### config.mk
export PLATFORM = ihp-sg13g2
export DESIGN_NAME = serial_frame_deserializer
export DESIGN_NICKNAME = d
export VERILOG_FILES = /design/src/rtl/serial_frame_deserializer.sv
export SDC_FILE = /design/constraint.sdc
export NUM_CORES = 1
export LEC_CHECK = 0
export ABC_AREA = 0
export BUFFER_PORTS_ARGS = -buffer_cell sg13g2_buf_1
export CAP_MARGIN = 40
export CORE_MARGIN = 35
export CORE_UTILIZATION = 56
export CTS_CLUSTER_SIZE = 4
export DETAILED_ROUTE_END_ITERATION = 8
export GPL_TIMING_DRIVEN = 0
export HOLD_SLACK_MARGIN = 0.05
export PLACE_DENSITY = 0.8
export SLEW_MARGIN = 20
export SYNTH_ARGS = -nofsm -noshare
export SYNTH_HDL_FRONTEND = slang
export SYNTH_SLANG_ARGS = --single-unit
### constraint.sdc
create_clock -name clk -period 1.3 [get_ports clk]
set_clock_uncertainty 0.2 [all_clocks]
set_input_delay 0.26 -clock clk [delete_from_list [all_inputs] [get_ports clk]]
set_output_delay 0.26 -clock clk [all_outputs]
set_load 0.1 [all_outputs]
### src/rtl/serial_frame_deserializer.sv
// Serial-to-parallel frame receiver: start(1), data MSB first, optional even parity, stop(0).
// Good words are held on data_out under a valid/ready handshake; errors are one-cycle pulses.
module serial_frame_deserializer #(
    parameter int DATA_WIDTH = 8,
    parameter int PARITY_EN  = 1
) (
    input  logic                  clk,
    input  logic                  clear,
    input  logic                  serial_in,
    input  logic                  data_ready,
    output logic [DATA_WIDTH-1:0] data_out,
    output logic                  data_valid,
    output logic                  parity_error,
    output logic                  frame_error,
    output logic                  overrun
);

    localparam int CW = $clog2(DATA_WIDTH);

    localparam logic [1:0] IDLE   = 2'd0;
    localparam logic [1:0] DATA   = 2'd1;
    localparam logic [1:0] PARITY = 2'd2;
    localparam logic [1:0] STOP   = 2'd3;

    logic [1:0]            state;
    logic [CW-1:0]         count;
    logic [DATA_WIDTH-1:0] shift;
    logic                  parity_bad;
    logic                  frame_good;
    logic                  can_load;
    logic                  consume;

    // A frame is good only when the stop bit is low and the parity check passed.
    assign frame_good = (state == STOP) && !serial_in && !parity_bad;
    assign consume    = data_valid && data_ready;
    assign can_load   = !data_valid || data_ready;

    always_ff @(posedge clk) begin
        if (clear) begin
            state        <= IDLE;
            count        <= '0;
            shift        <= '0;
            parity_bad   <= 1'b0;
            data_out     <= '0;
            data_valid   <= 1'b0;
            parity_error <= 1'b0;
            frame_error  <= 1'b0;
            overrun      <= 1'b0;
        end else begin
            parity_error <= 1'b0;
            frame_error  <= 1'b0;
            overrun      <= 1'b0;

            case (state)
                IDLE: begin
                    if (serial_in) begin
                        state      <= DATA;
                        count      <= '0;
                        parity_bad <= 1'b0;
                    end
                end
                DATA: begin
                    shift <= {shift[DATA_WIDTH-2:0], serial_in};
                    if (count == CW'(DATA_WIDTH - 1)) begin
                        count <= '0;
                        state <= (PARITY_EN != 0) ? PARITY : STOP;
                    end else begin
                        count <= count + 1'b1;
                    end
                end
                PARITY: begin
                    parity_bad <= (^shift) ^ serial_in;
                    state      <= STOP;
                end
                STOP: begin
                    state <= IDLE;
                    if (serial_in) begin
                        frame_error <= 1'b1;
                    end else if (parity_bad) begin
                        parity_error <= 1'b1;
                    end else if (!can_load) begin
                        overrun <= 1'b1;
                    end
                end
                default: state <= IDLE;
            endcase

            // A load in the same cycle as a consume keeps the word valid.
            if (consume) begin
                data_valid <= 1'b0;
            end
            if (frame_good && can_load) begin
                data_out   <= shift;
                data_valid <= 1'b1;
            end
        end
    end

endmodule

### ihp-sg13g2_excerpts/config.mk
# Some lines of ihp-sg13g2/config.mk
# A value set with ?= is a default, which the design's own settings replace.
export DONT_USE_CELLS += \
sg13g2_lgcp_1 \
sg13g2_sighold \
sg13g2_slgcp_1 \
sg13g2_dfrbp_2
export MIN_ROUTING_LAYER    ?= Metal2
export MAX_ROUTING_LAYER    ?= Metal5
### ihp-sg13g2_excerpts/tech.lef
# Some lines of ihp-sg13g2/lef/sg13g2_tech.lef
LAYER Metal2
  TYPE ROUTING ;
  DIRECTION VERTICAL ;
  PITCH 0.48 ;
  WIDTH 0.20 ;
END Metal2
LAYER Metal3
  TYPE ROUTING ;
  DIRECTION HORIZONTAL ;
  PITCH 0.42 ;
  WIDTH 0.20 ;
END Metal3
LAYER Metal4
  TYPE ROUTING ;
  DIRECTION VERTICAL ;
  PITCH 0.48 ;
  WIDTH 0.20 ;
END Metal4
LAYER Metal5
  TYPE ROUTING ;
  DIRECTION HORIZONTAL ;
  PITCH 0.42 ;
  WIDTH 0.20 ;
END Metal5
# Some lines of ihp-sg13g2/lef/sg13g2_stdcell.lef
SITE CoreSite
  CLASS CORE ;
  SIZE 0.48 BY 3.78 ;
END CoreSite
### ihp-sg13g2_excerpts/setRC.tcl
# Some lines of ihp-sg13g2/setRC.tcl
# Resistance in kohm and capacitance in pF, per um of wire. Final timing uses extracted values instead.
set_layer_rc -layer Metal2 -resistance 2.53519E-03 -capacitance 1.69121E-04
set_layer_rc -layer Metal3 -resistance 1.54329E-03 -capacitance 1.82832E-04
set_layer_rc -layer Metal4 -resistance 6.31424E-04 -capacitance 1.66454E-04
set_layer_rc -layer Metal5 -resistance 6.84051E-04 -capacitance 8.57431E-05
set_wire_rc -signal -resistance 2.07259E-03 -capacitance 1.73072E-04
set_wire_rc -clock -resistance 2.48603E-03 -capacitance 1.44812E-04
### ihp-sg13g2_excerpts/cells.lib
/* Parts of the Liberty data used for synthesis and timing (excerpt, values as in the source).
   Cells: for some kinds of gate, the type with the most total area after synthesis of the first
   run. Some cells of the worst setup path after synthesis of the first run are included. Delay
   tables are given for some arcs of that path, cut to the rows and columns near its slews and
   loads. Where several tables fit an arc's edges, the slowest sets its delay; tables that set no
   delay on this path are left out. Further tables are examples, with their first few index points
   only. Other cells, attributes and tables are omitted. */
/* ihp-sg13g2/lib/sg13g2_stdcell_typ_1p20V_25C.lib */
library (sg13g2_stdcell_typ_1p20V_25C) {
  delay_model : table_lookup;
  capacitive_load_unit (1,pf);
  leakage_power_unit : "1pW";
  time_unit : "1ns";
  voltage_unit : "1V";
  nom_temperature : 25;
  nom_voltage : 1.2;
  operating_conditions (sg13g2_stdcell_typ_1p20V_25C) {
    process : 1;
    temperature : 25;
    voltage : 1.2;
  }
  lu_table_template (TIMING_DELAY_7x7ds1) {
    variable_1 : input_net_transition;
    variable_2 : total_output_net_capacitance;
  }
  power_lut_template (passive_POWER_7x1ds1) {
    variable_1 : input_transition_time;
  }
  cell (sg13g2_buf_4) {
    area : 14.5152;
    pin (X) {
      direction : "output";
      function : "A";
      timing () {
        related_pin : "A";
        timing_sense : positive_unate;
        timing_type : combinational;
        cell_rise (TIMING_DELAY_7x7ds1) {
          index_1 ("0.0186, 0.0966");
          index_2 ("0.001, 0.0936");
          values ( \
            "0.0708627, 0.146472", \
            "0.112562, 0.189354" \
          );
        }
      }
    }
    pin (A) {
      direction : "input";
      capacitance : 0.00370215;
      rise_capacitance : 0.0038592;
      fall_capacitance : 0.00354511;
    }
  }
  cell (sg13g2_dfrbpq_1) {
    area : 48.9888;
    cell_leakage_power : 510.516;
    pin (Q) {
      direction : "output";
      function : "IQ";
      timing () {
        related_pin : "CLK";
        timing_sense : non_unate;
        timing_type : rising_edge;
        cell_rise (TIMING_DELAY_7x7ds1) {
          index_1 ("0.0186, 0.0966");
          index_2 ("0.039, 0.0648, 0.108, 0.18");
          values ( \
            "0.264872, 0.336742, 0.456284, 0.655461", \
            "0.303134, 0.374646, 0.494267, 0.693571" \
          );
        }
      }
    }
    pin (CLK) {
      direction : "input";
      capacitance : 0.00276968;
      rise_capacitance : 0.00296935;
      fall_capacitance : 0.00253673;
      internal_power () {
        rise_power (passive_POWER_7x1ds1) {
          index_1 ("0.0186, 0.0966, 0.174");
          values ( \
            "0.0110468, 0.0106605, 0.0106869" \
          );
        }
      }
    }
    pin (D) {
      direction : "input";
      capacitance : 0.00141962;
      rise_capacitance : 0.00140953;
      fall_capacitance : 0.00142972;
    }
    pin (RESET_B) {
      direction : "input";
      capacitance : 0.00508666;
      rise_capacitance : 0.00509659;
      fall_capacitance : 0.00507838;
    }
    ff (IQ,IQN) {
      clear : "RESET_B'";
      clocked_on : "CLK";
      next_state : "D";
    }
  }
  cell (sg13g2_mux2_1) {
    area : 18.144;
    cell_leakage_power : 246.339;
    pin (X) {
      direction : "output";
      function : "(!S*A0)+(S*A1)";
      timing () {
        related_pin : "S";
        timing_sense : negative_unate;
        timing_type : combinational;
        when : "(A0 * !A1)";
        cell_fall (TIMING_DELAY_7x7ds1) {
          index_1 ("0.0186, 0.0966, 0.174");
          index_2 ("0.001, 0.0234, 0.039");
          values ( \
            "0.138607, 0.204684, 0.240811", \
            "0.171992, 0.237997, 0.274246", \
            "0.193266, 0.259153, 0.295551" \
          );
        }
      }
    }
    pin (A0) {
      direction : "input";
      capacitance : 0.00278055;
      rise_capacitance : 0.00282301;
      fall_capacitance : 0.00273808;
    }
    pin (A1) {
      direction : "input";
      capacitance : 0.00288461;
      rise_capacitance : 0.0029269;
      fall_capacitance : 0.00284232;
    }
    pin (S) {
      direction : "input";
      capacitance : 0.00505031;
      rise_capacitance : 0.00509659;
      fall_capacitance : 0.00500403;
    }
  }
  cell (sg13g2_nand2_1) {
    area : 7.2576;
    cell_leakage_power : 81.2456;
    pin (Y) {
      direction : "output";
      function : "!(A*B)";
    }
    pin (A) {
      direction : "input";
      capacitance : 0.00288593;
      rise_capacitance : 0.00292764;
      fall_capacitance : 0.00284422;
    }
    pin (B) {
      direction : "input";
      capacitance : 0.00297812;
      rise_capacitance : 0.00309603;
      fall_capacitance : 0.0028602;
    }
  }
  cell (sg13g2_nand2b_1) {
    area : 9.072;
    pin (Y) {
      direction : "output";
      function : "!(!A_N*B)";
      timing () {
        related_pin : "B";
        timing_sense : negative_unate;
        timing_type : combinational;
        cell_rise (TIMING_DELAY_7x7ds1) {
          index_1 ("0.0966, 0.174");
          index_2 ("0.001, 0.0234, 0.039");
          values ( \
            "0.0523392, 0.133828, 0.178331", \
            "0.0661732, 0.168479, 0.217948" \
          );
        }
        cell_fall (TIMING_DELAY_7x7ds1) {
          index_1 ("0.3294, 0.6408");
          index_2 ("0.001, 0.0234, 0.039");
          values ( \
            "0.0940075, 0.24977, 0.326231", \
            "0.118875, 0.329258, 0.423382" \
          );
        }
      }
    }
    pin (A_N) {
      direction : "input";
      capacitance : 0.00224218;
      rise_capacitance : 0.0022721;
      fall_capacitance : 0.00221226;
    }
    pin (B) {
      direction : "input";
      capacitance : 0.00302537;
      rise_capacitance : 0.00314371;
      fall_capacitance : 0.00290704;
    }
  }
  cell (sg13g2_nor2b_1) {
    area : 9.072;
    pin (Y) {
      direction : "output";
      function : "!(A+!B_N)";
      timing () {
        related_pin : "B_N";
        timing_sense : positive_unate;
        timing_type : combinational;
        cell_fall (TIMING_DELAY_7x7ds1) {
          index_1 ("0.0186, 0.0966");
          index_2 ("0.001, 0.0234");
          values ( \
            "0.0589287, 0.112919", \
            "0.0923238, 0.147495" \
          );
        }
      }
    }
    pin (A) {
      direction : "input";
      capacitance : 0.00292348;
      rise_capacitance : 0.00299738;
      fall_capacitance : 0.00284958;
    }
    pin (B_N) {
      direction : "input";
      capacitance : 0.00226593;
      rise_capacitance : 0.00229613;
      fall_capacitance : 0.00223574;
    }
  }
}
After elaboration in Yosys (flattened, before gate mapping) --
Index checks and enable logic that the tools add are counted.
Operators by class: $add $sub $neg 1, equal/unequal tests 6, muxes and demuxes 13, bitwise operators 2, reduce and logical (&&, ||, !) cells 19
Operators by type and width (count):
- case mux 2 bit (4 select lines) | 1
- parity 8 bit | 1
- two-way mux 1 bit | 6
- two-way mux 3 bit | 2
- case mux 3 bit (2 select lines) | 1
- AND reduction 2 bit | 3
- nonzero test 2 bit | 3
- equality test 2 bit (second input constant) | 2
- logical AND 1 bit | 4
- two-way mux 2 bit | 2
- inequality test 2 bit (second input constant) | 2
- OR reduction 4 bit | 1
- adder 3 x 1 -> 3 bit (second input constant) | 1
- equality test 3 bit (second input constant) | 1
- zero test 1 bit | 3
- OR reduction 3 bit | 1
- equality test 2 x 1 -> 1 bit (second input constant) | 1
- zero test 2 bit | 1
- case mux 1 bit (2 select lines) | 1
- OR reduction 2 bit | 1
- logical OR 1 bit | 1
- NOT 1 bit | 1
- bitwise XOR 1 bit | 1
Storage, ports and cells: bits in registers 26, output and inout port bits 12, word-level logic and storage cells 50

Logic depth before layout (Yosys ltp) --
Gate-level depths: netlist of the first run.
word-level depth 5, depth in mapped cells 6, gate-level depth less buffers 5

Least setup slack after synthesis of the first run --
Ideal clock, no wire load.
path kind register to register, start point register data_valid, end point register data_out[0], arrival 1.011 ns, required time 0.978 ns, path slack -0.033 ns, cell stages (with the launch flop) 6, path through dfrbpq_1 -> nand2b_1 -> nand2b_1 -> buf_4 -> mux2_1 -> nor2b_1
On the way: longest elaborated chain between the ends 3
Ends and longest elaborated chain:
- start, declared | line 12 | output logic data_valid,
- start signal, assigned | line 45 | data_valid <= 1'b0;
- start signal, assigned | line 90 | data_valid <= 1'b0;
- start signal, assigned | line 94 | data_valid <= 1'b1;
- zero test 1 bit | line 36 | assign can_load = !data_valid || data_ready;
- logical OR 1 bit | line 36
- logical AND 1 bit | line 92 | if (frame_good && can_load) begin
- end signal, assigned | line 93 | data_out <= shift;
- end, declared | line 11 | output logic [DATA_WIDTH-1:0] data_out,
No other way between the ends. A chain may end at the register's enable or synchronous reset.

Worst setup path in the final report of the first run --
start point register data_out[2], end point output data_out[2]
No word-level cell between the ends.

Cells and area after synthesis of the first run, for the excerpt's cell types --
Cells by type:
- dfrbpq_1 | count 26, total area 1273.7 um^2
- nand2_1 | count 21, total area 152.4 um^2
- mux2_1 | count 8, total area 145.2 um^2
- nor2b_1 | count 9, total area 81.6 um^2
- nand2b_1 | count 2, total area 18.1 um^2
- buf_4 | count 1, total area 14.5 um^2
- types not in the excerpt (15) | count 49, total area 484.4 um^2
- all cells | count 116, total area 2169.9 um^2

Slew, load and delay along the worst setup path after synthesis of the first run --
Ideal clock, no wire load.
Launch: path kind register to register, clock arrival at the launching flip-flop 0.0000 ns
Arcs:
- dfrbpq_1 | timing arc CLK->Q, edges rise->rise, slew at the input 0.0000 ns, fanout 2, output load 0.1031 pF, arc delay 0.4338 ns
- nand2b_1 | timing arc B->Y, edges rise->fall, slew at the input 0.4228 ns, fanout 3, output load 0.0087 pF, arc delay 0.1609 ns
- nand2b_1 | timing arc B->Y, edges fall->rise, slew at the input 0.1122 ns, fanout 1, output load 0.0039 pF, arc delay 0.0661 ns
- buf_4 | timing arc A->X, edges rise->rise, slew at the input 0.0486 ns, fanout 8, output load 0.0408 pF, arc delay 0.1196 ns
- mux2_1 | timing arc S->X, edges rise->fall, slew at the input 0.0577 ns, fanout 1, output load 0.0022 pF, arc delay 0.1590 ns
- nor2b_1 | timing arc B_N->Y, edges fall->fall, slew at the input 0.0452 ns, fanout 1, output load 0.0014 pF, arc delay 0.0714 ns
End of the path: arrival 1.0107 ns, required time 0.9776 ns, path slack -0.0330 ns

==> key figures, run 1 <==
Global route
  • First-pass GRT wire length: 5530 um
  • Overflow left after global routing: 0
  • Number of antenna violations at the first check in global routing: 0
  • Via count of the first global-routing pass: 865
  • Largest net degree at the start of global routing: 9
  • Total global-route track usage: 2.81%

Clock tree
  • Clock-pin slew on the worst setup and hold paths: 0.08 ns
  • Clock sinks: 26
  • CTS root buf: sg13g2_buf_2
  • CTS tree: built
  • Clock latency on the worst-skew pair: 0.20 ns
  • Number of buffers on the longest clock path: 2
  • Count of hold buffers inserted by post-cts repair: 0
  • CTS Buf Count: 5
  • Number of H-tree levels: 2

STA
  • Slew HR: between 80 and 90%
  • Setup-failing EPs final: 0
  • Worst hold slack: 0.0662 ns
  • Setup repair after global routing missed its margin: false
  • Final Max Tran Viols: 0
  • Share of the cycle needed by the critical path after routing: around 94%
  • Slew of the pin with the lowest slew margin: around 0.43 ns
  • Final Hold Violating Endpoints: 0
  • Minimum setup slack in the final design: 0.0801 ns
  • Final-layout setup total negative slack: 0 ns
  • Final period demand of the worst path: 1.22 ns
  • Number of max-fanout violations in the final report: 0
  • Maximum operating frequency: roughly 800 MHz

Die
  • Number of tap instances: 0
  • Die ar.: 0.0175 mm^2
  • Cell Rows: 15
  • Die Height: about 130 um
  • Starting density of the core: 61.8%
  • Core Area: 0.00351 mm^2
  • Total I/O pin count: 16
  • DIE WIDTH: 132 um

Cells and area
  • Diode insertion count for antenna repair: 0
  • Share of cells above drive strength 1: 5.95%
  • Area added between synthesis and finish: 17.9%
  • Post-layout instance area: around 0.0026 mm^2
  • Number of nets in the layout: 172
  • Most common cell after layout, fill and taps aside: sg13g2_tiehi
  • End-of-flow core utilization: 72.9%
  • Final cell count without fillers: 168
  • Most frequent cells in the layout: sg13g2_tiehi, sg13g2_dfrbpq_1, sg13g2_buf_1, sg13g2_nand2_1, sg13g2_a21oi_1

Routing
  • Residual DRC: 0
  • Remaining antenna violation count: 0
  • WL Metal3: between 1000 and 1500 um
  • Detail Route Metal4 WL: 25 um
  • Violation count after the first detailed-routing iteration: 47
  • Final Routed Wirelength: 3420 um
  • Routed vias/inst: 5.00
  • Metal2 routed wirelength after detailed routing: 1930 um
  • Routed via count: 840
  • Average wire length per cell after detail routing: a little over 20 um
  • Pre-Repair DR Iteration Count: 4

Setup path
  • CP max stage cell: sg13g2_buf_1
  • Number of buffers and inverters on the critical path: 1
  • Cell-by-cell trace of the critical path: buf_1
  • Dominant delay contributor by cell family on the critical path: buffers and inverters
  • Path length in cells of the critical path: 1
  • Category of the critical setup timing path: register to primary output
  • Data arrival, critical path: 0.76 ns
  • Worst R2R Setup Slack: ~0.08 ns
  • Critical Path Sink: data_out[2]
  • Crit-path max cell delay: 0.35 ns
  • WP data required: 0.84 ns
  • Maximum fanout count along the critical path: 2
  • Endpoint kind of the worst setup timing path: primary output
  • End of the worst register-to-register path: data_out[5]
  • Worst setup path startpoint: data_out[2]
  • R2r startpoint: state[0]
  • Path depth of the worst reg2reg path: 6
  • CP Launch Type: register

Synth
  • Share of the synthesized area in the top cell type: around three fifths
  • Compound-cell area share of the yosys netlist: 8.27%
  • Basic-gate share of the synthesized area counting and, or, nand and nor cells: roughly 18%
  • Synth top area cells: sg13g2_dfrbpq_1, sg13g2_nand2_1, sg13g2_mux2_1
  • Synth Register Bits: 26
  • Synth Cell Area: between 0.002 and 0.0025 mm^2
  • Synth Area per Inst: 18.7 um^2
  • Mux share of post-synthesis cell area: 6.69%
  • Proportion of synthesized chip area in sequential cells: 58.7%
  • Number of different library cells in the post-synthesis netlist: 21
  • Number of standard cells after synthesis: around 120
  • Count of synthesis-stage warnings from yosys: 1
  • Share of the synthesized netlist area taken by xor and xnor gates: 5.35%
  • Dominant combinational cell family by area after synthesis: simple AND/OR/NAND/NOR gates
  • Synth area leader: sg13g2_dfrbpq_1

Place
  • Cell total after placement: 159
  • Final HPWL from detailed placement: 2680 um
  • Pre-CTS worst setup slack: -0.107 ns
  • # port buffers: 14
  • Placed cell area: between 0.002 and 0.0025 mm^2
  • Weighted congestion at the end of routability-driven global placement: just under 0.5

Pwr
  • Total Power Consumption: between 1 and 1.5 mW
  • Leakage power figure: 68.8 nW
  • Peak supply drop: 2.66 mV
  • Internal power: 1.18 mW
  • Net switching component of the power: 0.206 mW
  • Switching power as a share of total power: 14.8%
  • Comb power frac: 4.4%
  • Power per cell area: roughly 540 mW/mm^2
  • Power share of the sequential group: 78.2%
  • Clock power frac: 17.4%

Run
  • Number of max-cap violations: 0

Hold path
  • Type of the worst min-delay path: input pin to register
  • Hold Path Stages: 3

Outcome
  • Run status: completed
[area by class of cell]
class / instances / area (um^2)
Sequential cell: 26 / 1280
Fill cell: 165 / 953
Multi-Input combinational cell: 82 / 836
Tie cell: 26 / 189
Timing Repair Buffer: 20 / 147
Clock buffer: 5 / 45.4
Buffer: 4 / 36.3
Inverter: 3 / 16.3
Clock inverter: 2 / 10.9
[routing by layer]
metal | share of wire (%) | global-route usage (%) | vias up
Metal5 | 0 | 0 | -
Metal4 | 0.73 | 0 | 0
Metal3 | 43 | 4.35 | 8
Metal2 | 57 | 7.19 | 353
Metal1 | - | - | 479
[power by group through the flow]
stage / clock network (mW) / logic (mW) / registers, mW
after floorplan: 0 / 0.0403 / 1.11
after global placement: 0 / 0.0513 / 1.11
after detailed placement: 0 / 0.0557 / 1.11
after CTS: 0.250 / 0.0559 / 1.09
after global routing: 0.276 / 0.0687 / 1.08
final: 0.242 / 0.0607 / 1.09
[state kept, by name, indices dropped and copies added (netlist names)]
name          count
parity_bad        1
overrun           1
data_valid        1
shift             8
count             3
frame_error       1
parity_error      1
data_out          8
state             2
[cells in the mapped netlist]
cell,count
sg13g2_dfrbpq_1,26
sg13g2_nand2_1,21
sg13g2_a21oi_1,11
sg13g2_nor2b_1,9
sg13g2_mux2_1,8
sg13g2_xnor2_1,7
sg13g2_nor2_1,6
sg13g2_o21ai_1,5
sg13g2_buf_1,3
sg13g2_inv_1,3
sg13g2_a22oi_1,2
sg13g2_and3_1,2
sg13g2_nand2b_1,2
sg13g2_nand3_1,2
sg13g2_nand3b_1,2
sg13g2_nor3_1,2
sg13g2_a21o_1,1
sg13g2_buf_4,1
sg13g2_nor2b_2,1
sg13g2_tiehi,1
sg13g2_xor2_1,1
[repair_timing]
action                                  in CTS  in global routing
setup buffers                                1                  1
endpoints found under the setup margin       8                  8
gates resized for setup                      1                  1
endpoints found under the hold margin        0                  0
[cell families after synthesis]
| logic type | Yosys count |
|---|---|
| and+or+nand+nor | 47 |
| other | 1 |
| muxes | 8 |
| AOI/OAI and AO/OA | 19 |
| buffers and inverters | 7 |
| DFF | 26 |
| xor gates and xnor gates | 8 |
[how the worst min path moves through the flow]
stage / startpoint / to / slack [ns]
final: data_ready / overrun / 0.07
after floorplan: parity_bad / parity_error / 0.07
after global routing: data_ready / overrun / 0.06
after CTS: clear / shift[5] / 0.05
after global placement: parity_bad / parity_error / 0.08
after detailed placement: parity_bad / parity_error / 0.09
(Power assumes the default switching activity.)
==> run 2, diff against run 1 <==
--- a/config.mk
+++ b/config.mk
@@ -8,13 +8,15 @@
 export ABC_AREA = 0
 export BUFFER_PORTS_ARGS = -buffer_cell sg13g2_buf_1
 export CAP_MARGIN = 40
+export CELL_PAD_IN_SITES_DETAIL_PLACEMENT = 0
+export CELL_PAD_IN_SITES_GLOBAL_PLACEMENT = 1
 export CORE_MARGIN = 35
-export CORE_UTILIZATION = 56
+export CORE_UTILIZATION = 46
 export CTS_CLUSTER_SIZE = 4
 export DETAILED_ROUTE_END_ITERATION = 8
 export GPL_TIMING_DRIVEN = 0
 export HOLD_SLACK_MARGIN = 0.05
-export PLACE_DENSITY = 0.8
+export PLACE_DENSITY_LB_ADDON = 0.1
 export SLEW_MARGIN = 20
 export SYNTH_ARGS = -nofsm -noshare
 export SYNTH_HDL_FRONTEND = slang
==> key figures, run 2 (synthesis gave the netlist of run 1 again) <==
Pwr
  • Peak supply drop: 3.54 mV (+33%)
  • Total Power Consumption: 1.40 mW (+0.69%)
  • Power per cell area: 539 mW/mm^2 (-0.58%)
  • Leakage power figure: 123 nW (+79%)

Cells and area
  • Share of cells above drive strength 1: 5.88% (-0.070 points)
  • Regs by FF count: data_out (8), shift (8), count (3)
  • Post-layout instance area: 0.00259 mm^2 (+1.3%)
  • Number of nets in the layout: 174 (+1.2%)
  • End-of-flow core utilization: 58.7% (-14 points)
  • Most common cell after layout, fill and taps aside: sg13g2_tiehi
  • Diode insertion count for antenna repair: 0 (unchanged)
  • Area added between synthesis and finish: 19.4%
  • Final cell count without fillers: 170 (+1.2%)
  • Most frequent cells in the layout: sg13g2_tiehi, sg13g2_dfrbpq_1, sg13g2_buf_1, sg13g2_nand2_1, sg13g2_a21oi_1

Routing
  • Final Routed Wirelength: 3530 um (+3.4%)
  • Pre-Repair DR Iteration Count: 4 (unchanged)
  • Violation count after the first detailed-routing iteration: 50 (+6.4%)
  • Routed vias/inst: 5.02 (+0.35%)
  • Average wire length per cell after detail routing: 20.8 um (+2.1%)
  • Residual DRC: 0 (unchanged)
  • Routed via count: 853 (+1.5%)
  • Remaining antenna violation count: 0 (unchanged)

Setup path
  • CP Launch Type: input pin
  • End of the worst register-to-register path: data_out[2]
  • WP data required: 1.19 ns (+0.35 ns)
  • Cell-by-cell trace of the critical path: dlygate4sd3_1, buf_1, buf_1, buf_1, nor2b_1
  • Endpoint kind of the worst setup timing path: register
  • CP max stage cell: sg13g2_dlygate4sd3_1
  • Dominant delay contributor by cell family on the critical path: buffers and inverters
  • Number of buffers and inverters on the critical path: 4 (+3)
  • Path length in cells of the critical path: 5 (+4)
  • Category of the critical setup timing path: input pin to register
  • Worst R2R Setup Slack: 0.09 ns (about the same)
  • Path depth of the worst reg2reg path: 6 (unchanged)
  • Library cell appearing most often on the critical path: sg13g2_buf_1
  • Maximum fanout count along the critical path: 8 (+6)
  • Data arrival, critical path: 1.14 ns (+0.38 ns)
  • R2r startpoint: state[0]
  • Crit-path max cell delay: 0.34 ns (about the same)

Clock tree
  • Clock sinks: 26 (unchanged)
  • Number of H-tree levels: 2 (unchanged)
  • Number of buffers on the longest clock path: 2 (unchanged)
  • Clock latency on the worst-skew pair: 0.21 ns (about the same)
  • CTS root buf: sg13g2_buf_2
  • Clock-pin slew on the worst setup and hold paths: 0.07 ns (about the same)
  • CTS Buf Count: 5 (unchanged)
  • CTS tree: built

Global route
  • First-pass GRT wire length: 5400 um (-2.3%)
  • Total global-route track usage: 2.53% (-0.28 points)
  • Number of antenna violations at the first check in global routing: 0 (unchanged)
  • Via count of the first global-routing pass: 866 (+0.12%)
  • Overflow left after global routing: 0 (unchanged)
  • Largest net degree at the start of global routing: 9 (unchanged)

Die
  • Die Height: 139 um (+4.9%)
  • Starting density of the core: 49.2% (-13 points)
  • Cell Rows: 17 (+2)
  • Total I/O pin count: 16 (unchanged)
  • Die ar.: 0.0192 mm^2 (+10%)
  • Number of tap instances: 0 (unchanged)
  • Core Area: 0.00441 mm^2 (+26%)
  • DIE WIDTH: 139 um (+4.9%)

STA
  • Maximum operating frequency: 800 MHz (-2.4%)
  • Final Max Tran Viols: 0 (unchanged)
  • Number of max-fanout violations in the final report: 0 (unchanged)
  • Slew of the pin with the lowest slew margin: 0.427 ns (+0.000347 ns)
  • Share of the cycle needed by the critical path after routing: 96.1% (+2.3 points)
  • Final period demand of the worst path: 1.25 ns (+0.0300 ns)
  • Setup repair after global routing missed its margin: false
  • Final Hold Violating Endpoints: 0 (unchanged)
  • Worst hold slack: 0.0893 ns (+0.0231 ns)
  • Setup-failing EPs final: 0 (unchanged)
  • Slew HR: 83.0% (about the same)

Place
  • Final HPWL from detailed placement: 2740 um (+2.3%)
  • Weighted congestion at the end of routability-driven global placement: 0.465 (-3.2%)
  • # port buffers: 14 (unchanged)
  • Placed cell area: 0.00248 mm^2 (unchanged)
  • Cell total after placement: 159 (unchanged)

Hold path
  • Hold Path Stages: 3 (unchanged)
  • Type of the worst min-delay path: input pin to register
  • Worst hold start: data_ready
  • Hold EP: data_valid

Outcome
  • Run status: completed

Run
  • Number of max-cap violations: 0 (unchanged)
==> run 2: area by class of cell <==
type	instances	area (um^2)
buffer	4	36.3
clock buffer	5	45.4
clock inverter	2	10.9
fill	231	1820
inverter	3	16.3
multi-input combinational	82	836
sequential	26	1280
tie	26	189
timing repair buffer	22	180
==> run 2: worst max-delay path by stage <==
stage | from | to
final | clear | data_out[4]
after global placement | serial_in | data_out[1]
after floorplan | state[0] | data_out[0]
after CTS | state[0] | data_out[2]
after detailed placement | serial_in | data_out[2]
after global routing | data_out[2] | data_out[2]
==> run 2: stage by stage <==
stage	TNS, ns	setup WS [ns]
6_report	0	0.0501
3_5_place_dp	-0.738	-0.105
4_1_cts	0	0.0455
3_3_place_gp	-0.660	-0.0911
2_1_floorplan	0	0.103
5_1_grt	0	0.0140
==> run 2: timing repair <==
item,in CTS,in global routing
setup endpoints to repair,8,7
gates resized for setup,1,1
hold buffers,1,1
hold endpoints to repair,1,2
setup buffers,1,1
==> run 2: metal layers <==
layer	share of wire [%]	up-vias	routed length [um]	GRT usage (%)
Metal1	-	484	-	-
Metal2	56	353	1990	6.24
Metal3	42	16	1480	4.07
Metal4	1.7	0	59	0.0455
Metal5	0	-	0	0
==> run 2: where the power goes <==
| group | internal, mW | total [mW] | switching, mW |
|---|---|---|---|
| Clock | 0.0822 | 0.249 | 0.167 |
| Sequential | 1.08 | 1.08 | 0.00486 |
| Combinational | 0.0208 | 0.0636 | 0.0428 |
| Total | 1.18 | 1.40 | 0.215 |
==> run 2: tightest hold or removal path: cells and delay by family <==
family          cells  cell delay, ns
simple gates        1            0.08
buf+inv             1            0.05
compound gates      1            0.07
